### config.mk
export PLATFORM = ihp-sg13g2
export DESIGN_NAME = nibble_serial_add_ctrl
export DESIGN_NICKNAME = d
export VERILOG_FILES = /design/src/rtl/nibble_add_pkg.sv /design/src/rtl/ripple_add_4bit_structural.sv /design/src/rtl/nibble_serial_add_ctrl.sv
export SDC_FILE = /design/constraint.sdc
export NUM_CORES = 1
export LEC_CHECK = 0
export BUFFER_PORTS_ARGS = -buffer_cell sg13g2_buf_2
export CORE_ASPECT_RATIO = 1.25
export CORE_MARGIN = 30
export CORE_UTILIZATION = 45
export CTS_CLUSTER_SIZE = 7
export DETAILED_ROUTE_END_ITERATION = 12
export PLACE_DENSITY = 0.69
export RECOVER_POWER = 100
export REMOVE_ABC_BUFFERS = 1
export SYNTH_ARGS = -nofsm -noshare
export SYNTH_HDL_FRONTEND = slang
export SYNTH_SLANG_ARGS = --single-unit
### constraint.sdc
create_clock -name clk -period 1.6 [get_ports clk]
set_input_delay 0.08 -clock clk [delete_from_list [all_inputs] [get_ports clk]]
set_output_delay 0.08 -clock clk [all_outputs]
set_load 0.03 [all_outputs]
### src/rtl/nibble_add_pkg.sv
// nibble_add_pkg: shared nibble width and sequencer state encoding
// Rev 1.0
`default_nettype none

package nibble_add_pkg;

  localparam int NIBBLE_W = 4;

  typedef enum logic [1:0] {
    IDLE = 2'b00,
    RUN  = 2'b01,
    DONE = 2'b10
  } state_t;

endpackage

`default_nettype wire

### src/rtl/ripple_add_4bit_structural.sv
// ripple_add_4bit_structural: gate-level 4-bit ripple-carry adder
// Rev 1.0
`default_nettype none

module ripple_add_4bit_structural
  import nibble_add_pkg::*;
(
  input  logic [NIBBLE_W-1:0] a,
  input  logic [NIBBLE_W-1:0] b,
  input  logic                carry_in,
  output logic [NIBBLE_W-1:0] sum,
  output logic                carry_out
);

  logic [NIBBLE_W:0] w_c;

  assign w_c[0] = carry_in;

  for (genvar i = 0; i < NIBBLE_W; i++) begin : g_fa
    assign sum[i]   = a[i] ^ b[i] ^ w_c[i];
    assign w_c[i+1] = (a[i] & b[i]) | (w_c[i] & (a[i] ^ b[i]));
  end

  assign carry_out = w_c[NIBBLE_W];

endmodule

`default_nettype wire

### src/rtl/nibble_serial_add_ctrl.sv
// nibble_serial_add_ctrl: adds WIDTH-bit operands one nibble per clock through one shared 4-bit adder.
// Optional NSA_ADD_SUB_EN adds a 'sub' port (A - B via inverted B and carry seed 1). Rev 1.0
`default_nettype none

module nibble_serial_add_ctrl
  import nibble_add_pkg::*;
#(
  parameter int WIDTH = 16
) (
  input  logic             clk,
  input  logic             rst,
  input  logic             in_valid,
  output logic             in_ready,
  input  logic [WIDTH-1:0] a,
  input  logic [WIDTH-1:0] b,
  input  logic             carry_in,
`ifdef NSA_ADD_SUB_EN
  input  logic             sub,
`endif
  output logic             out_valid,
  input  logic             out_ready,
  output logic [WIDTH-1:0] sum,
  output logic             carry_out,
  output logic             busy
);

  localparam int NIBBLES = WIDTH / NIBBLE_W;
  localparam int IDX_W   = (NIBBLES > 1) ? $clog2(NIBBLES) : 1;
  localparam logic [IDX_W-1:0] LAST_IDX = IDX_W'(NIBBLES - 1);

  state_t             r_state;
  state_t             w_next_state;
  logic [IDX_W-1:0]   r_idx;
  logic [WIDTH-1:0]   r_a;
  logic [WIDTH-1:0]   r_b;
  logic [WIDTH-1:0]   r_sum;
  logic               r_carry;
  logic               r_co;
  logic [NIBBLE_W-1:0] w_a_nib;
  logic [NIBBLE_W-1:0] w_b_nib;
  logic [NIBBLE_W-1:0] w_b_add;
  logic [NIBBLE_W-1:0] w_sum_nib;
  logic               w_co_nib;
  logic               w_seed;

`ifdef NSA_ADD_SUB_EN
  logic r_sub;

  always_ff @(posedge clk) begin
    if (rst)
      r_sub <= 1'b0;
    else if (r_state == IDLE && in_valid)
      r_sub <= sub;
  end

  // Subtraction is A + ~B + 1, so the seed overrides carry_in.
  assign w_b_add = r_sub ? ~w_b_nib : w_b_nib;
  assign w_seed  = sub ? 1'b1 : carry_in;
`else
  assign w_b_add = w_b_nib;
  assign w_seed  = carry_in;
`endif

  always_ff @(posedge clk) begin
    if (rst)
      r_state <= IDLE;
    else
      r_state <= w_next_state;
  end

  always_comb begin
    w_next_state = r_state;
    case (r_state)
      IDLE:    if (in_valid) w_next_state = RUN;
      RUN:     if (r_idx == LAST_IDX) w_next_state = DONE;
      DONE:    if (out_ready) w_next_state = IDLE;
      default: w_next_state = IDLE;
    endcase
  end

  // Nibble mux feeding the shared adder.
  always_comb begin
    w_a_nib = '0;
    w_b_nib = '0;
    for (int n = 0; n < NIBBLES; n++) begin
      if (r_idx == IDX_W'(n)) begin
        w_a_nib = r_a[n*NIBBLE_W +: NIBBLE_W];
        w_b_nib = r_b[n*NIBBLE_W +: NIBBLE_W];
      end
    end
  end

  ripple_add_4bit_structural u_adder (
    .a         (w_a_nib),
    .b         (w_b_add),
    .carry_in  (r_carry),
    .sum       (w_sum_nib),
    .carry_out (w_co_nib)
  );

  always_ff @(posedge clk) begin
    if (rst) begin
      r_idx   <= '0;
      r_a     <= '0;
      r_b     <= '0;
      r_sum   <= '0;
      r_carry <= 1'b0;
      r_co    <= 1'b0;
    end else begin
      case (r_state)
        IDLE: begin
          if (in_valid) begin
            r_a     <= a;
            r_b     <= b;
            r_idx   <= '0;
            r_carry <= w_seed;
          end
        end
        RUN: begin
          for (int n = 0; n < NIBBLES; n++) begin
            if (r_idx == IDX_W'(n))
              r_sum[n*NIBBLE_W +: NIBBLE_W] <= w_sum_nib;
          end
          r_carry <= w_co_nib;
          // idx holds at the last nibble instead of wrapping.
          if (r_idx == LAST_IDX)
            r_co <= w_co_nib;
          else
            r_idx <= r_idx + 1'b1;
        end
        default: ;
      endcase
    end
  end

  assign in_ready  = (r_state == IDLE);
  assign out_valid = (r_state == DONE);
  assign busy      = (r_state != IDLE);
  assign sum       = r_sum;
  assign carry_out = r_co;

endmodule

`default_nettype wire

# Word level (Yosys, flattened, before mapping)
# Cells that the tools add are included.
dict set report word_totals {
  regBits 54
  input_bits 37
  output_inout_bits 20
}
dict set report classes {
  add_sub_neg 1
  n_eq_ne 9
  mux 17
  bitwise_logic 20
  reduce_logical 12
}
# cell n
set op_table {}
lappend op_table {{$mux W4} 8}
lappend op_table {{$reduce_and A2 Y1} 6}
lappend op_table {{$mux W2} 5}
lappend op_table {{$and A1 B1 Y1} 8}
lappend op_table {{$xor A1 B1 Y1} 8}
lappend op_table {{$eq A2 B2 Y1 const B} 3}
lappend op_table {{$ne A2 B2 Y1 const B} 3}
lappend op_table {{$pmux W2 S3} 1}
lappend op_table {{$reduce_and A3 Y1} 2}
lappend op_table {{$eq A2 B1 Y1 const B} 2}
lappend op_table {{$logic_not A2 Y1} 2}
lappend op_table {{$or A1 B1 Y1} 4}
lappend op_table {{$pmux W2 S2} 1}
lappend op_table {{$reduce_bool A2 Y1} 2}
lappend op_table {{$add A2 B1 Y2 const B} 1}
lappend op_table {{$ne A2 B1 Y1 const B} 1}
lappend op_table {{$pmux W1 S2} 1}
lappend op_table {{$mux W1} 1}

# Logic depth before layout (Yosys ltp)
# Gate-level depths: netlist (run 1).
dict set report depth {
  ltp_word 15
  depth_mapped 8
}

# By module
# A second synthesis (run 1) with hierarchy kept.
dict set report unflattened {
  cells_unflattened 287
  hier_area_um2 5415.9
}
# mod instances cells_each area_per_inst_um2 seq_area_each_um2
set modules_own_cells {}
lappend modules_own_cells {nibble_serial_add_ctrl 1 265 5174.6 2645.4}
lappend modules_own_cells {ripple_add_4bit_structural 1 22 241.3 0.0}

# Least setup slack after synthesis (run 1)
# OpenSTA, ideal clock, no wires.
dict set report synth_path {
  path_kind {reg2reg}
  start {register r_state[0]}
  end {register r_a[10]}
  setup_ps 126
  arrival_ps 1160
  setup_slack_ps 314
  path_stages_with_launch 7
  period_less_slack_ps 1286
  cell_sequence {dfrbpq_1 nor2_1 inv_1 nor2_1 buf_1 nand2_1 a21oi_1}
}
dict set report synth_between {
  elab_chain_len 2
}
# element line
set synth_rtl {}
lappend synth_rtl {{start, declared} nibble_serial_add_ctrl.sv:31} ;# state_t r_state;
lappend synth_rtl {{start signal, assigned} nibble_serial_add_ctrl.sv:68} ;# r_state <= w_next_state;
lappend synth_rtl {{$logic_not A2 Y1} n/a}
lappend synth_rtl {{via in_ready} nibble_serial_add_ctrl.sv:13} ;# output logic in_ready,
lappend synth_rtl {{$reduce_and A2 Y1 (no source line)} n/a}
lappend synth_rtl {{end signal, assigned} nibble_serial_add_ctrl.sv:104} ;# r_a <= '0;
lappend synth_rtl {{end signal, assigned} nibble_serial_add_ctrl.sv:113} ;# r_a <= a;
lappend synth_rtl {{end, declared} nibble_serial_add_ctrl.sv:34} ;# logic [WIDTH-1:0] r_a;
# The timed path passes the listed nets, and every way through them passes these cells.
# A chain may end at the register's enable or synchronous reset.

# Worst setup path in the final report (run 1)
dict set report layout_path {
  start {register r_idx[0]}
  end {register r_sum[6], in the netlist sum[6]}
}
dict set report layout_between {
  elab_chain_len 11
  elab_cells_between_ends 23
}
# element line
set layout_rtl {}
lappend layout_rtl {{start, declared} nibble_serial_add_ctrl.sv:33} ;# logic [IDX_W-1:0] r_idx;
lappend layout_rtl {{start signal, assigned} nibble_serial_add_ctrl.sv:129} ;# r_idx <= r_idx + 1'b1;
lappend layout_rtl {{$logic_not A2 Y1} nibble_serial_add_ctrl.sv:86} ;# if (r_idx == IDX_W'(n)) begin
lappend layout_rtl {{$mux W4 (4 in series)} nibble_serial_add_ctrl.sv:86}
lappend layout_rtl {{$xor A1 B1 Y1} ripple_add_4bit_structural.sv:21} ;# assign w_c[i+1] = (a[i] & b[i]) | (w_c[i] & (a[i] ^ b[i]));
lappend layout_rtl {{$and A1 B1 Y1} ripple_add_4bit_structural.sv:21}
lappend layout_rtl {{$or A1 B1 Y1} ripple_add_4bit_structural.sv:21}
lappend layout_rtl {{$and A1 B1 Y1} ripple_add_4bit_structural.sv:21}
lappend layout_rtl {{$or A1 B1 Y1} ripple_add_4bit_structural.sv:21}
lappend layout_rtl {{$xor A1 B1 Y1} ripple_add_4bit_structural.sv:20} ;# assign sum[i] = a[i] ^ b[i] ^ w_c[i];
lappend layout_rtl {{end signal, assigned by index} nibble_serial_add_ctrl.sv:122} ;# r_sum[n*NIBBLE_W +: NIBBLE_W] <= w_sum_nib;
lappend layout_rtl {{end, declared} nibble_serial_add_ctrl.sv:36} ;# logic [WIDTH-1:0] r_sum;
# Parallel ways exist; a longest one is shown, timed or not.

==> flow_results.xml, run 1 <==
<?xml version="1.0" encoding="UTF-8"?>
<metrics>
  <group name="floorplan">
    <metric name="fp-row-count" unit="">31</metric>
    <metric name="io_pins" unit="">57</metric>
    <metric name="design.core.area" unit="sq um">11000</metric>
    <metric name="die_width" unit="microns">154</metric>
    <metric name="die_height" unit="microns">178</metric>
    <metric name="fp.dieArea" unit="sq um">27500</metric>
    <metric name="initial_utilization" unit="%">45.5</metric>
    <metric name="tap_cells" unit="">0</metric>
  </group>
  <group name="cells_and_area">
    <metric name="antennaDiodeCount" unit="">0</metric>
    <metric name="num-nets-final" unit="">467</metric>
    <metric name="final_core_util" unit="%">55.6</metric>
    <metric name="fillCellCount" unit="">637</metric>
    <metric name="final_layout_size_suffix_gt1_share" unit="%">11.2</metric>
    <metric name="finalInstanceArea" unit="sq um">6130</metric>
    <metric name="area_growth" unit="%">22.3</metric>
  </group>
  <group name="placed_design">
    <metric name="place.port_buffers" unit="">56</metric>
    <metric name="dpl_cell_area" unit="sq um">5900</metric>
    <metric name="globalplace.congestion" unit="">0.501</metric>
    <metric name="dpl.hpwl" unit="microns">8010</metric>
    <metric name="post-place-ws" unit="ns">0.168</metric>
  </group>
  <group name="logic_synthesis">
    <metric name="ys_seq_area_share" unit="%">52.8</metric>
    <metric name="dominantRegCellSynth" unit="">sg13g2_dfrbpq_1</metric>
    <metric name="post_synth_num_cell_types" unit="">29</metric>
    <metric name="register_bit_count_reported_by_yosys" unit="">54</metric>
    <metric name="synthesis.instances" unit="">296</metric>
    <metric name="yosysTopAreaCellShare" unit="%">52.8</metric>
    <metric name="post_synth_instance_area" unit="sq um">5020</metric>
    <metric name="netlist_top_cells_count" unit="">sg13g2_nand2_1, sg13g2_dfrbpq_1, sg13g2_a21oi_1</metric>
    <metric name="yosys.cell_count.top_type" unit="">sg13g2_nand2_1</metric>
    <metric name="yosys-top-cells-area" unit="">sg13g2_dfrbpq_1, sg13g2_nand2_1, sg13g2_a21oi_1</metric>
    <metric name="synth.largest_area_cell" unit="">sg13g2_dfrbpq_1</metric>
    <metric name="post_synth.cell_area_avg" unit="sq um">16.9</metric>
    <metric name="synthesis.yosys.warnings" unit="">1</metric>
  </group>
  <group name="grt">
    <metric name="first_global_vias" unit="">2390</metric>
    <metric name="grt_antenna_before_repair" unit="">0</metric>
    <metric name="grt.total_usage" unit="%">5.00</metric>
    <metric name="grt_pass1_wl" unit="microns">15200</metric>
    <metric name="grt.overflow.total" unit="">0</metric>
    <metric name="largest_net_degree_at_the_start_of_global_routing" unit="">9</metric>
  </group>
  <group name="detailed_routing">
    <metric name="routedLengthmetal2" unit="microns">5490</metric>
    <metric name="ant_nets" unit="">0</metric>
    <metric name="num_vias" unit="">2340</metric>
    <metric name="dr_wl_metal4" unit="microns">308</metric>
    <metric name="post-route-drc-count" unit="">0</metric>
    <metric name="drt_first_pass_iters" unit="">4</metric>
    <metric name="drt-total-wl" unit="microns">9720</metric>
    <metric name="drt_iter0_drc" unit="">160</metric>
    <metric name="vias_per_cell" unit="">5.44</metric>
    <metric name="wire_per_inst" unit="microns">22.6</metric>
    <metric name="dr_wl_metal3" unit="microns">3920</metric>
  </group>
  <group name="setup_path">
    <metric name="worst_setup_path_start_kind" unit="">flop</metric>
    <metric name="cp.arrival" unit="ns">1.56</metric>
    <metric name="required_time_reported_for_the_critical_path_endpoint" unit="ns">1.71</metric>
    <metric name="worst_setup_path_end_kind" unit="">flop</metric>
    <metric name="critical_path.max_fanout" unit="">7</metric>
    <metric name="timing.setup.critical_path_class" unit="">flop to flop</metric>
  </group>
  <group name="cts">
    <metric name="clock_sinks" unit="">54</metric>
    <metric name="cts_tree" unit="">built</metric>
    <metric name="htree_num_levels" unit="">3</metric>
    <metric name="cts-buffers-inserted" unit="">9</metric>
    <metric name="post_cts_setup_repair_buffer_count" unit="">0</metric>
    <metric name="max-clock-path-buffers" unit="">2</metric>
    <metric name="root_buffer" unit="">sg13g2_buf_4</metric>
    <metric name="clk-insertion-delay-late" unit="ns">0.23</metric>
    <metric name="cts_resized" unit="">0</metric>
    <metric name="clk_pin_slew_worst_paths" unit="ns">0.05</metric>
  </group>
  <group name="run">
    <metric name="maxCapViolCount" unit="">0</metric>
  </group>
  <group name="sta">
    <metric name="maxSlewHeadroom" unit="%">86.9</metric>
    <metric name="final-max-slew-violation-count" unit="">0</metric>
    <metric name="timing.final.crit_share" unit="%">90.9</metric>
    <metric name="fin_worst_hold_slack" unit="ns">0.0152</metric>
    <metric name="period_minus_slack" unit="ns">1.45</metric>
    <metric name="fmax" unit="MHz">688</metric>
    <metric name="fanout_violations" unit="">0</metric>
    <metric name="setup_violations" unit="">0</metric>
    <metric name="transition_at_the_pin_with_the_smallest_max_transition_slack" unit="ns">0.327</metric>
    <metric name="rsz_0062_raised_after_global_routing" unit="">no</metric>
    <metric name="setup_ws_post_layout" unit="ns">0.146</metric>
    <metric name="hold_viol" unit="">0</metric>
    <metric name="skew" unit="ns">0.00538</metric>
  </group>
  <group name="power_and_ir_drop">
    <metric name="leakage" unit="nW">325</metric>
    <metric name="power" unit="mW">2.69</metric>
    <metric name="ir_drop" unit="V">0.00329</metric>
    <metric name="power.density" unit="nW/um^2">438</metric>
  </group>
  <group name="outcome">
    <metric name="outcome" unit="">finished, final reports clean</metric>
  </group>
  <group name="worst_hold_path">
    <metric name="holdCritPathClass" unit="">input port to flop</metric>
  </group>
</metrics>
==> registers in the layout (all words and copies together), names as in the netlist <==
| signal | cells |
|---|---|
| sum | 16 |
| r_carry | 1 |
| r_idx | 2 |
| carry_out | 1 |
| r_a | 16 |
| r_state | 2 |
| r_b | 16 |
==> layout make-up <==
type	instances	area [sq um]	share of cell area [%]
clock buffers	9	131	2.13
clock inverters	2	10.9	0.178
inverters	8	43.5	0.710
multi-input cells	214	2110	34.4
flip-flops and latches	54	2650	43.1
tie cells	54	392	6.39
repair buffers	89	800	13.0
==> final timing paths <==
check	from	to	slack, ns	cells past startpoint
worst max register to register	r_idx[0]	sum[6]	0.15	7
worst min register to register	sum[14]	sum[14]	0.30	2
worst max-delay path	r_idx[0]	sum[6]	0.15	7
worst min-delay path	b[1]	r_b[1]	0.02	3
==> where the power goes <==
part           total (mW)  switching (mW)  internal [mW]
sequential           1.91          0.0234           1.89
clock               0.497           0.285          0.211
combinational       0.277           0.155          0.123
total                2.69           0.464           2.23
==> layout by cell type, fill, tap and decap left out, types with 3 or more instances in the layout <==
cell,Yosys,layout
sg13g2_a21oi_1,43,43
sg13g2_and2_1,3,4
sg13g2_buf_1,15,44
sg13g2_buf_2,0,36
sg13g2_buf_4,2,9
sg13g2_dfrbpq_1,54,54
sg13g2_dlygate4sd3_1,0,8
sg13g2_inv_1,8,10
sg13g2_mux4_1,8,8
sg13g2_nand2_1,78,78
sg13g2_nand2b_1,10,10
sg13g2_nand3_1,10,10
sg13g2_nand3b_1,3,3
sg13g2_nand4_1,9,9
sg13g2_nor2_1,15,15
sg13g2_nor2b_1,4,4
sg13g2_o21ai_1,11,11
sg13g2_tiehi,1,54
sg13g2_xnor2_1,6,6
==> timing repair <==
action | 4_1_cts | 5_1_grt
hold buffers | 0 | 8
endpoints found under the hold margin | 0 | 8
endpoints found under the setup margin | 0 | 0
==> metal layers <==
metal	global-route usage (%)	vias up	part of all wire [%]
Metal5	0	-	0
Metal4	0	0	3.2
Metal3	7.11	52	40
Metal2	13.7	1020	57
Metal1	-	1268	-
==> critical path, stage by stage (launching register included) <==
cell	delay (ns)
sg13g2_dfrbpq_1	0.28
sg13g2_buf_8	0.15
sg13g2_mux4_1	0.27
sg13g2_nor2_1	0.10
sg13g2_o21ai_1	0.10
sg13g2_and2_1	0.14
sg13g2_xnor2_1	0.18
sg13g2_o21ai_1	0.12
==> per-stage QoR <==
step | setup TNS, ns | std cells
floorplan | -3.36 | 330
global placement | 0 | 411
detailed placement | 0 | 411
CTS | 0 | 422
global route | 0 | 430
finish | 0 | 430
==> logic make-up (layout without fill, tap and decap cells) <==
group | after synthesis | count (layout) | share of synthesized area, %
mux | 9 | 9 | 6.44
xor+xnor | 8 | 8 | 2.32
simple gates | 139 | 139 | 22.6
flops | 54 | 54 | 52.8
buf+inv | 27 | 108 | 4.99
compound gates | 58 | 58 | 10.8
other cells | 1 | 54 | 0.145
Note: power is estimated with default switching activity, not from simulation.
==> inputs of run 2 (changes only) <==
--- a/config.mk
+++ b/config.mk
@@ -8,10 +8,10 @@
 export BUFFER_PORTS_ARGS = -buffer_cell sg13g2_buf_2
 export CORE_ASPECT_RATIO = 1.25
 export CORE_MARGIN = 30
-export CORE_UTILIZATION = 45
+export CORE_UTILIZATION = 50
 export CTS_CLUSTER_SIZE = 7
 export DETAILED_ROUTE_END_ITERATION = 12
-export PLACE_DENSITY = 0.69
+export PLACE_DENSITY_LB_ADDON = 0.1
 export RECOVER_POWER = 100
 export REMOVE_ABC_BUFFERS = 1
 export SYNTH_ARGS = -nofsm -noshare
==> run 2 against run 1 <==
Effect of this change:
- via count fell by 0.68%
- sequential cell count did not move
- largest power group unchanged
- final cell count rose by 2.6%
- clock skew barely moved
- global-route usage rose by 0.28 points
- largest cell class unchanged
- critical path depth fell by 1
- clock power barely moved
- fmax rose by 0.39%
- die area fell by 6.4%
==> flow_results.xml, run 2 (synthesis results as in run 1) <==
<?xml version="1.0" encoding="UTF-8"?>
<metrics>
  <group name="outcome">
    <metric name="outcome" unit="">finished, final reports clean</metric>
  </group>
  <group name="detailed_routing">
    <metric name="drt-total-wl" unit="microns">9750</metric>
    <metric name="drt_iter0_drc" unit="">157</metric>
    <metric name="ant_nets" unit="">0</metric>
    <metric name="num_vias" unit="">2324</metric>
    <metric name="drt_first_pass_iters" unit="">4</metric>
    <metric name="vias_per_cell" unit="">5.27</metric>
    <metric name="wire_per_inst" unit="microns">22.1</metric>
    <metric name="post-route-drc-count" unit="">0</metric>
  </group>
  <group name="placed_design">
    <metric name="placed_cells_incl_taps" unit="">414</metric>
    <metric name="dpl.hpwl" unit="microns">7920</metric>
    <metric name="place.port_buffers" unit="">56</metric>
    <metric name="globalplace.congestion" unit="">0.490</metric>
  </group>
  <group name="sta">
    <metric name="maxSlewHeadroom" unit="%">87.4</metric>
    <metric name="skew" unit="ns">0.00506</metric>
    <metric name="fanout_violations" unit="">0</metric>
    <metric name="rsz_0062_raised_after_global_routing" unit="">no</metric>
    <metric name="fmax" unit="MHz">691</metric>
    <metric name="setup_violations" unit="">0</metric>
    <metric name="final-max-slew-violation-count" unit="">0</metric>
    <metric name="transition_at_the_pin_with_the_smallest_max_transition_slack" unit="ns">0.316</metric>
    <metric name="setup_tns" unit="ns">0</metric>
    <metric name="timing.final.crit_share" unit="%">90.5</metric>
    <metric name="hold_viol" unit="">0</metric>
    <metric name="period_minus_slack" unit="ns">1.45</metric>
  </group>
  <group name="floorplan">
    <metric name="die_width" unit="microns">150</metric>
    <metric name="initial_utilization" unit="%">51.2</metric>
    <metric name="fp-row-count" unit="">29</metric>
    <metric name="fp.dieArea" unit="sq um">25700</metric>
    <metric name="die_height" unit="microns">172</metric>
    <metric name="io_pins" unit="">57</metric>
    <metric name="tap_cells" unit="">0</metric>
    <metric name="design.core.area" unit="sq um">9790</metric>
  </group>
  <group name="cts">
    <metric name="root_buffer" unit="">sg13g2_buf_4</metric>
    <metric name="clk_pin_slew_worst_paths" unit="ns">0.05</metric>
    <metric name="cts-buffers-inserted" unit="">9</metric>
    <metric name="htree_num_levels" unit="">3</metric>
    <metric name="cts_tree" unit="">built</metric>
    <metric name="max-clock-path-buffers" unit="">2</metric>
    <metric name="post_cts_setup_repair_buffer_count" unit="">0</metric>
    <metric name="clk-insertion-delay-late" unit="ns">0.24</metric>
    <metric name="clock_sinks" unit="">54</metric>
    <metric name="cts_resized" unit="">0</metric>
  </group>
  <group name="cells_and_area">
    <metric name="antennaDiodeCount" unit="">0</metric>
    <metric name="num-nets-final" unit="">478</metric>
    <metric name="layout.cells.most_common_list" unit="">sg13g2_nand2_1, sg13g2_dfrbpq_1, sg13g2_tiehi</metric>
    <metric name="most_common_cell_after_layout_fill_and_taps_aside" unit="">sg13g2_nand2_1</metric>
    <metric name="final_cells" unit="">441</metric>
    <metric name="area_growth" unit="%">24.9</metric>
    <metric name="final_layout_size_suffix_gt1_share" unit="%">10.7</metric>
    <metric name="final_core_util" unit="%">64.0</metric>
  </group>
  <group name="power_and_ir_drop">
    <metric name="power.density" unit="nW/um^2">431</metric>
    <metric name="leakage" unit="nW">247</metric>
    <metric name="ir_drop" unit="V">0.00642</metric>
    <metric name="power" unit="mW">2.70</metric>
  </group>
  <group name="setup_path">
    <metric name="regToRegEndpoint" unit="">sum[15]</metric>
    <metric name="required_time_reported_for_the_critical_path_endpoint" unit="ns">1.72</metric>
    <metric name="startpoint_of_the_most_critical_register_to_register_path" unit="">r_idx[1]</metric>
    <metric name="cp.arrival" unit="ns">1.57</metric>
    <metric name="critical_path.startpoint" unit="">r_idx[1]</metric>
    <metric name="reg2reg_setup_slack" unit="ns">0.15</metric>
    <metric name="path_cells" unit="">buf_1, mux4_1, xnor2_1, nor3_1, mux2_1, nand2b_1</metric>
    <metric name="worst_setup_path_end_kind" unit="">flop</metric>
    <metric name="timing.setup.critical_path_class" unit="">flop to flop</metric>
    <metric name="worst_setup_path_start_kind" unit="">flop</metric>
    <metric name="logic_depth_of_the_worst_register_to_register_path" unit="">6</metric>
    <metric name="crit_slowest_cell" unit="">sg13g2_dfrbpq_1</metric>
    <metric name="cpPeakStageDelay" unit="ns">0.29</metric>
    <metric name="critical_path.max_fanout" unit="">8</metric>
    <metric name="worstSetupEndpoint" unit="">sum[15]</metric>
  </group>
  <group name="grt">
    <metric name="largest_net_degree_at_the_start_of_global_routing" unit="">9</metric>
    <metric name="grt.overflow.total" unit="">0</metric>
    <metric name="grt_antenna_before_repair" unit="">0</metric>
    <metric name="grt.total_usage" unit="%">5.27</metric>
    <metric name="first_global_vias" unit="">2371</metric>
    <metric name="grt_pass1_wl" unit="microns">14900</metric>
  </group>
  <group name="worst_hold_path">
    <metric name="holdCritPathClass" unit="">input port to flop</metric>
    <metric name="hold_path_depth" unit="">3</metric>
  </group>
  <group name="run">
    <metric name="maxCapViolCount" unit="">0</metric>
  </group>
</metrics>
## run 2: cell types whose count changed in the layout (fill, tap and decap cells not counted), sizes merged
cell and delta:
dlygate4sd3 +8, buf +3
## run 2: worst min path at each step
stage / startpoint / endpoint / slack (ns)
2_1_floorplan: rst / r_a[0] / 0.13
3_5_place_dp: a[11] / r_a[11] / 0.25
6_report: b[1] / r_b[1] / 0.009
3_3_place_gp: a[11] / r_a[11] / 0.25
4_1_cts: a[3] / r_a[3] / 0.0007
5_1_grt: a[5] / r_a[5] / 0.0004
## run 2: final cells by class
| class | instances | area (sq um) |
|---|---|---|
| Multi-Input combinational cell | 214 | 2100 |
| Fill cell | 524 | 3520 |
| Tie cell | 54 | 392 |
| Sequential cell | 54 | 2650 |
| Clock buffer | 9 | 131 |
| Inverter | 8 | 43.5 |
| Timing Repair Buffer | 100 | 938 |
| Clock inverter | 2 | 10.9 |
## run 2: routing by layer
layer   GRT usage, %  routed length, microns  share of wire (%)
Metal2          14.4                    5670                 58
Metal3          7.42                    3900                 40
Metal5             0                       0                  0
Metal4        0.0720                     180                1.8
## run 2: timing repair
item,CTS,global route
hold endpoints to repair,9,7
hold buffers,9,7
setup endpoints to repair,0,0
## run 2: worst max-delay path, delay by kind of cell (launching register included)
kind                      cells  cell delay [ns]
muxes                         2             0.37
DFF                           1             0.29
xor gates and xnor gates      1             0.29
buffers and inverters         1             0.22
and+or+nand+nor               2             0.17
## run 2: through the flow
stage | hold WS, ns | cell area, sq um | setup slack [ns]
6_report | 0.00892 | 6260 | 0.152
5_1_grt | 0.000350 | 6260 | 0.0193
4_1_cts | 0.000729 | 6200 | 0.142
3_5_place_dp | 0.254 | 5910 | 0.159
3_3_place_gp | 0.250 | 5910 | 0.232
2_1_floorplan | 0.133 | 5190 | -0.105
## run 2: where the power goes
part	internal [mW]	switching (mW)
combinational	0.133	0.157
clock	0.211	0.283
sequential	1.89	0.0220
==> inputs of run 3 (changes only) <==
==> constraint.sdc (replaced) <==
create_clock -name clk -period 1.6 [get_ports clk]
set_input_delay 0.16 -clock clk [delete_from_list [all_inputs] [get_ports clk]]
set_output_delay 0.16 -clock clk [all_outputs]
set_load 0.03 [all_outputs]
==> run 3 against run 2 <==
Effect of this change:
- combinational power down 8.3%
- final area is 4.2% lower
- first-iteration DRC count down 5.7%
- count of clock-buffer cells in the layout unchanged
- non-clock buffer count is 16 lower
- critical endpoint unchanged
- power is 1.0% lower
- via count shrank 1.5%
- critical path depth did not move
==> flow_results.xml, run 3 (synthesis results as in run 1) <==
<?xml version="1.0" encoding="UTF-8"?>
<metrics>
  <group name="power_and_ir_drop">
    <metric name="power" unit="mW">2.67</metric>
    <metric name="leakage" unit="nW">258</metric>
    <metric name="ir_drop" unit="V">0.00439</metric>
    <metric name="power.density" unit="nW/um^2">445</metric>
  </group>
  <group name="sta">
    <metric name="hold_viol" unit="">0</metric>
    <metric name="setup_tns" unit="ns">0</metric>
    <metric name="transition_at_the_pin_with_the_smallest_max_transition_slack" unit="ns">0.323</metric>
    <metric name="fanout_violations" unit="">0</metric>
    <metric name="period_minus_slack" unit="ns">1.46</metric>
    <metric name="maxSlewHeadroom" unit="%">87.1</metric>
    <metric name="rsz_0062_raised_after_global_routing" unit="">no</metric>
    <metric name="final-max-slew-violation-count" unit="">0</metric>
    <metric name="fmax" unit="MHz">685</metric>
    <metric name="skew" unit="ns">0.00431</metric>
    <metric name="setup_violations" unit="">0</metric>
    <metric name="timing.final.crit_share" unit="%">91.2</metric>
  </group>
  <group name="cts">
    <metric name="cts_tree" unit="">built</metric>
    <metric name="clk-insertion-delay-late" unit="ns">0.24</metric>
    <metric name="cts-buffers-inserted" unit="">9</metric>
    <metric name="clk_pin_slew_worst_paths" unit="ns">0.05</metric>
    <metric name="max-clock-path-buffers" unit="">2</metric>
    <metric name="htree_num_levels" unit="">3</metric>
    <metric name="root_buffer" unit="">sg13g2_buf_4</metric>
    <metric name="hold_buffers" unit="">0</metric>
    <metric name="clock_sinks" unit="">54</metric>
    <metric name="cts_resized" unit="">0</metric>
    <metric name="post_cts_setup_repair_buffer_count" unit="">0</metric>
  </group>
  <group name="setup_path">
    <metric name="required_time_reported_for_the_critical_path_endpoint" unit="ns">1.72</metric>
    <metric name="critical_path.max_fanout" unit="">8</metric>
    <metric name="logic_depth_of_the_worst_register_to_register_path" unit="">6</metric>
    <metric name="worst_setup_path_start_kind" unit="">flop</metric>
    <metric name="path_cells" unit="">buf_1, mux4_1, xnor2_1, nor3_1, mux2_1, nand2b_1</metric>
    <metric name="cpPeakStageDelay" unit="ns">0.30</metric>
    <metric name="reg2reg_setup_slack" unit="ns">0.14</metric>
    <metric name="regToRegEndpoint" unit="">sum[15]</metric>
    <metric name="cp.arrival" unit="ns">1.58</metric>
    <metric name="critical_path.startpoint" unit="">r_idx[1]</metric>
    <metric name="worst_setup_path_end_kind" unit="">flop</metric>
    <metric name="crit_slowest_cell" unit="">sg13g2_xnor2_1</metric>
    <metric name="worstSetupEndpoint" unit="">sum[15]</metric>
    <metric name="startpoint_of_the_most_critical_register_to_register_path" unit="">r_idx[1]</metric>
    <metric name="timing.setup.critical_path_class" unit="">flop to flop</metric>
  </group>
  <group name="cells_and_area">
    <metric name="antennaDiodeCount" unit="">0</metric>
    <metric name="final_core_util" unit="%">61.3</metric>
    <metric name="most_common_cell_after_layout_fill_and_taps_aside" unit="">sg13g2_nand2_1</metric>
    <metric name="num-nets-final" unit="">462</metric>
    <metric name="layout.cells.most_common_list" unit="">sg13g2_nand2_1, sg13g2_dfrbpq_1, sg13g2_tiehi</metric>
    <metric name="area_growth" unit="%">19.7</metric>
    <metric name="final_layout_size_suffix_gt1_share" unit="%">11.1</metric>
  </group>
  <group name="placed_design">
    <metric name="dpl.hpwl" unit="microns">7920</metric>
    <metric name="globalplace.congestion" unit="">0.490</metric>
    <metric name="place.port_buffers" unit="">56</metric>
  </group>
  <group name="grt">
    <metric name="largest_net_degree_at_the_start_of_global_routing" unit="">9</metric>
    <metric name="grt.total_usage" unit="%">5.24</metric>
    <metric name="grt_antenna_before_repair" unit="">0</metric>
    <metric name="grt.overflow.total" unit="">0</metric>
    <metric name="first_global_vias" unit="">2352</metric>
    <metric name="grt_pass1_wl" unit="microns">14700</metric>
  </group>
  <group name="floorplan">
    <metric name="io_pins" unit="">57</metric>
    <metric name="design.core.area" unit="sq um">9790</metric>
    <metric name="die_width" unit="microns">150</metric>
    <metric name="fp.dieArea" unit="sq um">25700</metric>
    <metric name="die_height" unit="microns">172</metric>
    <metric name="tap_cells" unit="">0</metric>
    <metric name="initial_utilization" unit="%">51.2</metric>
    <metric name="fp-row-count" unit="">29</metric>
  </group>
  <group name="detailed_routing">
    <metric name="routedLengthmetal2" unit="microns">5410</metric>
    <metric name="dr_wl_metal4" unit="microns">213</metric>
    <metric name="top_layer_used_by_detailed_routing" unit="">Metal4</metric>
    <metric name="drt_iter0_drc" unit="">148</metric>
    <metric name="drt_first_pass_iters" unit="">4</metric>
    <metric name="vias_per_cell" unit="">5.39</metric>
    <metric name="post-route-drc-count" unit="">0</metric>
    <metric name="dr_wl_metal3" unit="microns">3850</metric>
    <metric name="num_vias" unit="">2290</metric>
    <metric name="drt-total-wl" unit="microns">9470</metric>
    <metric name="ant_nets" unit="">0</metric>
    <metric name="wire_per_inst" unit="microns">22.3</metric>
  </group>
  <group name="outcome">
    <metric name="outcome" unit="">finished, final reports clean</metric>
  </group>
  <group name="worst_hold_path">
    <metric name="holdCritPathClass" unit="">input port to flop</metric>
    <metric name="hold_path_depth" unit="">3</metric>
  </group>
  <group name="run">
    <metric name="maxCapViolCount" unit="">0</metric>
  </group>
</metrics>
-- run 3: cell count changes in the layout (fill, tap and decap cells not counted), sizes merged --
cell	previous run	this run
dlygate4sd3	16	0
-- run 3: stage by stage --
stage	instances	instance area (sq um)	hold WS [ns]	setup slack, ns
floorplan	330	5190	0.213	-0.105
global placement	414	5910	0.277	0.232
detailed placement	414	5910	0.282	0.159
CTS	425	6050	0.0721	0.142
global route	425	6000	0.0559	0.0193
finish	425	6000	0.0866	0.141
-- run 3: cell type report --
type                    count  area [sq um]
multi-input cells         214          2100
clock inverters             2          10.9
flip-flops and latches     54          2650
clock buffers               9           131
inverters                   8          43.5
fillers                   544          3780
tie cells                  54           392
repair buffers             84           677
-- run 3: report_power, final --
| group | total, mW | switching [mW] | internal, mW |
|---|---|---|---|
| combinational | 0.266 | 0.153 | 0.112 |
| sequential | 1.91 | 0.0220 | 1.89 |
| clock | 0.491 | 0.280 | 0.211 |
-- run 3: worst min path at each step --
stage	startpoint	end	slack (ns)
after global routing	a[15]	r_a[15]	0.06
after floorplan	rst	r_a[0]	0.21
after global placement	sum[6]	sum[6]	0.28
final	a[11]	r_a[11]	0.09
after CTS	b[3]	r_b[3]	0.07
after detailed placement	carry_out	carry_out	0.28
-- run 3: worst max-delay path: cells and delay by family (launching register included) --
| family | cells | cell delay [ns] |
|---|---|---|
| xor+xnor | 1 | 0.30 |
| buf+inv | 1 | 0.22 |
| flops | 1 | 0.29 |
| mux | 2 | 0.37 |
| simple gates | 2 | 0.17 |
-- run 3: routing by layer --
| metal | global-route usage [%] | up-vias |
|---|---|---|
| Metal5 | 0 | - |
| Metal4 | 0.0720 | 0 |
| Metal3 | 7.35 | 32 |
| Metal2 | 14.3 | 1002 |
| Metal1 | - | 1256 |
